$ cat config.mk
export PLATFORM = asap7
export DESIGN_NAME = pwm_ramp_ctrl
export DESIGN_NICKNAME = d
export VERILOG_FILES = /design/src/rtl/pwm_ramp_ctrl.sv
export SDC_FILE = /design/constraint.sdc
export NUM_CORES = 1
export LEC_CHECK = 0
export BUFFER_PORTS_ARGS = -buffer_cell BUFx4_ASAP7_75t_R
export CAP_MARGIN = 5
export CORE_UTILIZATION = 30
export CORNER = TC
export DETAILED_ROUTE_END_ITERATION = 7
export GPL_ROUTABILITY_DRIVEN = 0
export HOLD_SLACK_MARGIN = 6.0
export PLACE_DENSITY_LB_ADDON = 0.12
export REMOVE_ABC_BUFFERS = 1
export SLEW_MARGIN = 10
export SYNTH_ARGS = -nofsm -noshare
export SYNTH_HDL_FRONTEND = slang
export SYNTH_SLANG_ARGS = --single-unit
$ cat constraint.sdc
# times in ps, capacitances in fF
create_clock -name clock -period 960 [get_ports clock]
set_input_delay 96 -clock clock [delete_from_list [all_inputs] [get_ports clock]]
set_output_delay 96 -clock clock [all_outputs]
set_load 0.5 [all_outputs]
$ cat src/rtl/pwm_ramp_ctrl.sv
// Compare-register sequencer for the 200 Hz PWM generator: accepts duty/phase
// commands and ramps the pulse width toward the target, one step per PWM period.
module pwm_ramp_ctrl #(
    parameter int WIDTH  = 16,
    parameter int PERIOD = 10000
) (
    input  logic             clock,
    input  logic             reset,
    input  logic             period_tick,
    input  logic             cmd_valid,
    output logic             cmd_ready,
    input  logic [WIDTH-1:0] cmd_target,
    input  logic [WIDTH-1:0] cmd_step,
    input  logic [WIDTH-1:0] cmd_phase,
    input  logic             abort,
    output logic [WIDTH-1:0] cr1,
    output logic [WIDTH-1:0] cr2,
    output logic             busy,
    output logic             done
);

    localparam logic [WIDTH-1:0] PERIOD_W = WIDTH'(PERIOD);

    typedef enum logic {
        IDLE,
        RAMP
    } state_t;

    state_t           state;
    logic [WIDTH-1:0] duty;
    logic [WIDTH-1:0] tgt;
    logic [WIDTH-1:0] stp;
    logic [WIDTH-1:0] ph;

    logic [WIDTH:0]   up_sum;
    logic [WIDTH:0]   cr2_sum;
    logic [WIDTH-1:0] duty_next;
    logic [WIDTH-1:0] cr2_next;

    // Next duty saturates at the target in both directions; sums carry an extra bit
    // so a large step or phase can never wrap before the clamp.
    always_comb begin
        // NOTE: every always_comb output gets a default first so no path can infer a latch.
        up_sum    = {1'b0, duty} + {1'b0, stp};
        duty_next = duty;
        if (duty < tgt) begin
            duty_next = (up_sum >= {1'b0, tgt}) ? tgt : up_sum[WIDTH-1:0];
        end else if (duty > tgt) begin
            duty_next = ((duty - tgt) <= stp) ? tgt : (duty - stp);
        end
        cr2_sum  = {1'b0, ph} + {1'b0, duty_next};
        cr2_next = (cr2_sum >= {1'b0, PERIOD_W}) ? PERIOD_W : cr2_sum[WIDTH-1:0];
    end

    always_ff @(posedge clock or negedge reset) begin
        if (!reset) begin
            state     <= IDLE;
            duty      <= '0;
            tgt       <= '0;
            stp       <= '0;
            ph        <= '0;
            cr1       <= '0;
            cr2       <= '0;
            cmd_ready <= 1'b1;
            busy      <= 1'b0;
            done      <= 1'b0;
        end else begin
            // NOTE: all state updates are non-blocking so every register sees pre-edge values.
            done <= 1'b0;
            if (state == IDLE) begin
                if (cmd_valid) begin
                    tgt       <= (cmd_target > PERIOD_W) ? PERIOD_W : cmd_target;
                    stp       <= (cmd_step == '0) ? WIDTH'(1) : cmd_step;
                    ph        <= (cmd_phase > PERIOD_W) ? PERIOD_W : cmd_phase;
                    state     <= RAMP;
                    cmd_ready <= 1'b0;
                    busy      <= 1'b1;
                end
            end else begin
                if (abort) begin
                    // Abort freezes the outputs where they are and takes priority over a tick.
                    state     <= IDLE;
                    cmd_ready <= 1'b1;
                    busy      <= 1'b0;
                end else if (period_tick) begin
                    duty <= duty_next;
                    cr1  <= ph;
                    cr2  <= cr2_next;
                    if (duty_next == tgt) begin
                        done      <= 1'b1;
                        state     <= IDLE;
                        cmd_ready <= 1'b1;
                        busy      <= 1'b0;
                    end
                end
            end
        end
    end

endmodule

==> results of run 1 <==
sequential cells by signal, summed over array words and instances (netlist names):
register	flops
busy	1
cmd_ready	1
cr1	14
cr2	14
done	1
duty	16
ph	14
state	1
stp	16
tgt	14
final cells by class:
type	instances	share of cell area, %
Clock buffer	13	1.34
Clock inverter	3	0.321
Inverter	106	2.95
Multi-Input combinational cell	855	61.4
Sequential cell	92	21.3
Tap cell	162	2.89
Tie cell	96	2.56
Timing Repair Buffer	122	7.26
per-stage QoR:
step           utilization [%]  worst slack [ps]  hold slack [ps]  instances  instance area [um^2]
5_1_grt                   33.8              3.47             47.8       1449                   164
4_1_cts                   33.8              29.6             49.0       1449                   164
3_5_place_dp              33.3              34.9             57.4       1433                   161
3_3_place_gp              33.3              38.7             58.2       1433                   161
6_report                  33.8              18.3             51.1       1449                   164
2_1_floorplan                -             -11.7             55.1       1149                   144
per-layer routing:
metal / wire length, um / up-vias / share of wire (%)
M1: - / 4189 / -
M5: 56 / 0 / 1.3
M7: 0 / - / 0
M4: 315 / 50 / 7.2
M6: 0 / 0 / 0
M2: 1920 / 6660 / 44
M3: 2100 / 571 / 48
final timing paths:
path	from	endpoint	slack [ps]
max	tgt[1]$_DFFE_PN0P_	cr2[4]$_DFFE_PN0P_	18
min in group clock	cr2[11]$_DFFE_PN0P_	cr2[11]$_DFFE_PN0P_	57
max in group asynchronous	reset	cmd_ready$_DFFE_PN1P_	734
min	reset	cr1[3]$_DFFE_PN0P_	51
max reg2reg	tgt[1]$_DFFE_PN0P_	cr2[4]$_DFFE_PN0P_	18
min reg2reg	cr2[11]$_DFFE_PN0P_	cr2[11]$_DFFE_PN0P_	57
Yosys cell counts (all sizes together) (3+ instances only):
| library cell | n | area share, % |
|---|---|---|
| XOR2 | 28 | 3.0 |
| AOI22 | 13 | 1.3 |
| OA21 | 56 | 3.9 |
| AOI211 | 8 | 0.95 |
| NOR2 | 31 | 1.8 |
| OR4 | 24 | 1.7 |
| OR3 | 41 | 2.4 |
| OR2 | 38 | 2.3 |
| NAND3 | 7 | 0.85 |
| OA31 | 4 | 0.59 |
| OA221 | 3 | 0.47 |
| AND3 | 50 | 3.0 |
| AND5 | 8 | 0.75 |
| AO221 | 14 | 1.4 |
| AO211 | 4 | 0.63 |
| AOI221 | 3 | 0.41 |
| OAI22 | 10 | 0.99 |
| INV | 106 | 3.3 |
| OR5 | 11 | 0.88 |
| AOI21 | 17 | 1.3 |
| AO222 | 4 | 0.47 |
| NAND2 | 61 | 3.7 |
| MAJ | 45 | 4.0 |
| OAI21 | 22 | 1.7 |
| AO32 | 16 | 1.3 |
| NOR3 | 7 | 0.76 |
| AND4 | 12 | 0.84 |
| XNOR2 | 99 | 11 |
| AO31 | 3 | 0.47 |
| AND2 | 60 | 3.5 |
| FA | 7 | 0.97 |
| OA22 | 6 | 0.59 |
| DFFASRHQN | 92 | 24 |
| AO21 | 81 | 4.8 |
| OA211 | 26 | 2.1 |
| AO22 | 35 | 3.1 |
| BUF | 84 | 5.1 |
critical path: cells and delay by family (launching register included):
family | cells | cell delay, ps
flip-flops | 1 | 93
adder cells (fa/ha/maj) | 2 | 76
AO/OA/AOI/OAI | 6 | 238
AND/OR/NAND/NOR | 10 | 400
buffers and inverters | 1 | 33
XOR/XNOR | 2 | 74
cell families after synthesis:
kind of cell	Yosys count	share of synthesized area [%]
compound gates	326	26.6
simple gates	350	22.5
buf+inv	190	8.41
other cells	2	0.0591
fa+ha+maj	52	4.96
xor+xnor	127	13.9
flops	92	23.6
layout by cell type (no fill, tap or decap), drive strengths merged, types with 4 or more instances in the layout:
master and count:
TIELO 4, NAND3 7, FA 7, NAND2 61, OA21 56, OA31 4
AO22 35, INV 108, NOR3 7, AOI22 13, OR4 24, AND5 8
OA211 26, OAI21 22, OR2 38, MAJ 45, AOI211 8, AND3 50
OAI22 10, XNOR2 99, OR5 11, XOR2 28, TIEHI 92, DFFASRHQN 92
AO32 16, AND2 60, AO211 4, OR3 41, BUF 135, AOI21 17
NOR2 31, AND4 12, AO21 81, OA22 6, AO222 4, AO221 14
==> flow_metrics.py, run 1 <==
metrics = {
    "global_route": {
        "grt_overflow": 0,
        "grt-busiest-layer": "M2",
        "grt.m2_usage_pct": 22.4,
        "grtUsagem4_pct": 2.52,
        "gr-usage-m3_pct": 17.9,
        "groute.usage.overall_pct": 9.04,
        "grt_pass1_wl_mm": 6.38,
        "grt_pass1_vias": 10100,
        "grt_max_degree": 51,
    },
    "critical_path": {
        "critPathMostFrequentCell": "OA211x2",
        "critPathMaxStageDelay_ps": 93,
        "required_ps": 1003,
        "crit_type": "reg2reg",
        "crit_fanout": 8,
        "cp_cell_sequence": "INVx2 > FAx1 > MAJx2 > OA211x2 > OR2x6 > OA221x2 > AND3x2 > OR5x1 > OR5x1 > OA211x2 > OA211x2 > OR4x1 > XNOR2x1 > OR3x1 > OR2x2 > OR4x1 > OA211x2 > XOR2x2 > AND4x2 > AND3x1 > OA31x2",
        "slowest_stage": "DFFASRHQNx1",
        "cp-start-kind": "flip-flop",
        "critPathArrivalTime_ps": 984,
        "reg2regPathDepth": 21,
        "end_kind": "flip-flop",
    },
    "clock_tree": {
        "cts_root_buf": "BUFx8",
        "cts.repair.resized": 0,
        "cts.sinks": 92,
        "clock_latency_ps": 61,
        "numCtsBuffers": 9,
        "cts_hold_buf": 0,
        "cts_tree": "built",
        "clk_path_buf_depth": 2,
        "cts_htree_levels": 3,
        "cts_setup_buffers": 0,
        "path_clk_slew_ps": 21,
    },
    "yosys": {
        "seq_area_frac_synth_pct": 23.6,
        "yosys_register_bits": 92,
        "synthArstFlopShare_pct": 100,
        "syn_inst": 1139,
        "yosysWarningCount": 1,
        "synth.distinct_cells": 60,
        "syn_area_per_cell_um2": 0.130,
        "synthFlopType": "DFFASRHQNx1",
        "syn-cell-area_um2": 148,
    },
    "detailed_routing": {
        "ant_nets": 0,
        "vias_per_cell": 7.92,
        "routedWlPerCell_um": 3.03,
        "vias": 11500,
        "firstDrtPassIters": 4,
        "drc": 0,
        "first_iter_violations": 247,
        "routed_wl_mm": 4.40,
    },
    "timing": {
        "finalMaxSlewViolations": 0,
        "hold_viol_final": 0,
        "fin_worst_skew_ps": 4.57,
        "tns_ps": 0,
        "tightestPinTransition_ps": 177,
        "setup_violations": 0,
        "fin_crit_ps": 942,
        "rsz0062_at_grt": "false",
        "min_period_over_period_pct": 98.1,
        "fmax_mhz": 1060,
        "relSlewSlack_pct": 44.7,
    },
    "floorplan": {
        "rows": 81,
        "io_pins": 88,
        "start_util_pct": 30.5,
        "die_w_um": 24.2,
        "die_h_um": 24.2,
        "design.die.area_um2": 586,
        "core_um2": 484,
    },
    "final_layout": {
        "n_fill_cell": 2393,
        "drive_above_1_share_pct": 41.5,
        "finalNetCount": 1342,
        "register_area_um2": 34.9,
        "syn2layout_area_growth_pct": 10.7,
        "multiInputGateArea_um2": 101,
        "antenna_cells": 0,
    },
    "status": {
        "status": "finished, final reports clean",
    },
    "placement": {
        "io_buffers": 83,
        "dpl.hpwl_mm": 3.51,
    },
    "min_path": {
        "worstHoldPathType": "in2async",
    },
    "job": {
        "max_cap_violations": 0,
    },
}
Power of run 1 is not shown: default switching activity piles up to over one toggle a cycle in this logic, so the estimate is an artifact.
==> inputs of run 2 (changes only) <==
CORE_UTILIZATION = 35   (was 30)
==> run 2 against run 1 <==
Effect of this change:
- final cell count down 0.55%
- core utilization up 5.4 points
- wire length down 2.0%
- hold slack worse by 20 ps
- clock-buffer cell count down 1
- register-to-register slack better by 18 ps
- critical path type unchanged
==> flow_metrics.py, run 2 (same netlist as run 1, synthesis figures left out) <==
metrics = {
    "status": {
        "status": "finished, final reports clean",
    },
    "detailed_routing": {
        "wl_m2_mm": 1.95,
        "drc": 0,
        "routedWlPerCell_um": 2.99,
        "ant_nets": 0,
        "routed-wl-m3_mm": 2.01,
        "firstDrtPassIters": 4,
        "routed_wl_mm": 4.31,
        "vias": 11800,
        "first_iter_violations": 193,
        "m4_wirelength_um": 292,
        "vias_per_cell": 8.17,
    },
    "floorplan": {
        "io_pins": 88,
        "rows": 75,
        "core_um2": 416,
        "design.die.area_um2": 509,
        "start_util_pct": 35.6,
        "die_h_um": 22.6,
        "die_w_um": 22.6,
    },
    "timing": {
        "hold_viol_final": 0,
        "fin_crit_ps": 924,
        "finalMaxSlewViolations": 0,
        "min_period_over_period_pct": 96.2,
        "setup_violations": 0,
        "rsz0062_at_grt": "false",
        "tightestPinTransition_ps": 233,
        "relSlewSlack_pct": 27.2,
        "whs_ps": 31.0,
        "fmax_mhz": 1080,
        "fin_worst_skew_ps": 5.92,
        "tns_ps": 0,
    },
    "final_layout": {
        "syn2layout_area_growth_pct": 10.1,
        "finalNetCount": 1346,
        "drive_above_1_share_pct": 41.7,
        "final_cell_mix": "96 x INVx1, 92 x DFFASRHQNx1, 92 x TIEHIx1, 92 x BUFx4, 88 x XNOR2x2",
        "antenna_cells": 0,
        "top_regs": "duty (16), stp (16)",
        "final_common_cell": "INVx1",
    },
    "global_route": {
        "grt_pass1_vias": 10300,
        "grt_pass1_wl_mm": 6.23,
        "grt_overflow": 0,
        "groute.usage.overall_pct": 10.1,
        "grt_max_degree": 59,
    },
    "placement": {
        "dpl.hpwl_mm": 3.44,
        "io_buffers": 83,
    },
    "critical_path": {
        "cp-start-kind": "flip-flop",
        "critPathArrivalTime_ps": 990,
        "r2r-start": "tgt[1]$_DFFE_PN0P_",
        "end_kind": "flip-flop",
        "slowest_stage": "DFFASRHQNx1",
        "crit_fanout": 8,
        "path_buf_inv": 1,
        "cp_cell_sequence": "INVx2 > FAx1 > MAJx2 > OA211x2 > OR2x6 > OA221x2 > AND3x2 > OR5x1 > OR5x1 > OA211x2 > OA211x2 > OR4x1 > XOR2x2 > NAND2x1 > OR5x1 > AO211x2 > AND4x1 > OR4x2 > NAND2x2 > AOI211x1 > AO32x2",
        "required_ps": 1027,
        "crit_type": "reg2reg",
        "startpoint": "tgt[1]$_DFFE_PN0P_",
        "critPathMaxStageDelay_ps": 92,
        "critical-path-top-delay-family": "simple AND/OR/NAND/NOR gates",
    },
    "clock_tree": {
        "clk_path_buf_depth": 2,
        "cts_htree_levels": 3,
        "cts_tree": "built",
        "cts.repair.resized": 0,
        "cts_hold_buf": 0,
        "cts_setup_buffers": 0,
        "path_clk_slew_ps": 28,
        "cts_root_buf": "BUFx4",
        "cts.sinks": 92,
        "clock_latency_ps": 74,
        "numCtsBuffers": 9,
    },
    "min_path": {
        "worstHoldPathType": "in2async",
    },
    "job": {
        "max_cap_violations": 0,
    },
}
==> run 2: cell count changes in the layout (fill, tap and decap cells not counted), sizes merged <==
cell / change
INV: +2
BUF: +3
CKINVDC: -1
==> run 2: worst register-to-register path, delay by kind of cell, from the launching register on <==
kind | cells | stage delay, ps
buffers and inverters | 1 | 31
and+or+nand+nor | 10 | 366
xor gates and xnor gates | 1 | 49
AOI/OAI and AO/OA | 7 | 307
adders and majority gates | 2 | 74
DFF | 1 | 92
==> run 2: area by class of cell <==
type | count | area (um^2)
Fill cell | 2177 | 253
Multi-Input combinational cell | 855 | 101
Sequential cell | 92 | 34.9
Timing Repair Buffer | 126 | 12.2
Inverter | 106 | 4.83
Tap cell | 150 | 4.37
Tie cell | 96 | 4.20
Clock buffer | 12 | 1.50
Clock inverter | 4 | 0.350
==> run 2: final timing paths <==
kind | endpoint | slack, ps | depth (start not counted)
setup / recovery | cr2[7]$_DFFE_PN0P_ | 36 | 21
hold / removal | cr1[2]$_DFFE_PN0P_ | 31 | 1
setup reg to reg | cr2[7]$_DFFE_PN0P_ | 36 | 21
hold reg to reg | busy$_DFFE_PN0P_ | 56 | 1
max in group asynchronous | tgt[12]$_DFFE_PN0P_ | 782 | 2
min in group clock | tgt[5]$_DFFE_PN0P_ | 46 | 2
==> run 2: through the flow <==
step                instances  utilization (%)  instance area [um^2]  setup slack, ps
floorplan                1149                -                   144            -11.7
global placement         1425             38.7                   161             60.1
detailed placement       1425             38.7                   161             52.0
CTS                      1441             39.2                   163             45.8
global route             1441             39.2                   163             20.7
finish                   1441             39.2                   163             36.2
==> run 2: layer usage <==
metal / GRT usage [%] / vias to the layer above / part of all wire (%)
M1: - / 4198 / -
M2: 26.3 / 6875 / 45
M3: 19.2 / 622 / 47
M4: 2.18 / 70 / 6.8
M5: 1.78 / 2 / 1.5
M6: 0 / 0 / 0.023
M7: 0 / - / 0
Power of run 2 is left out for the same reason.
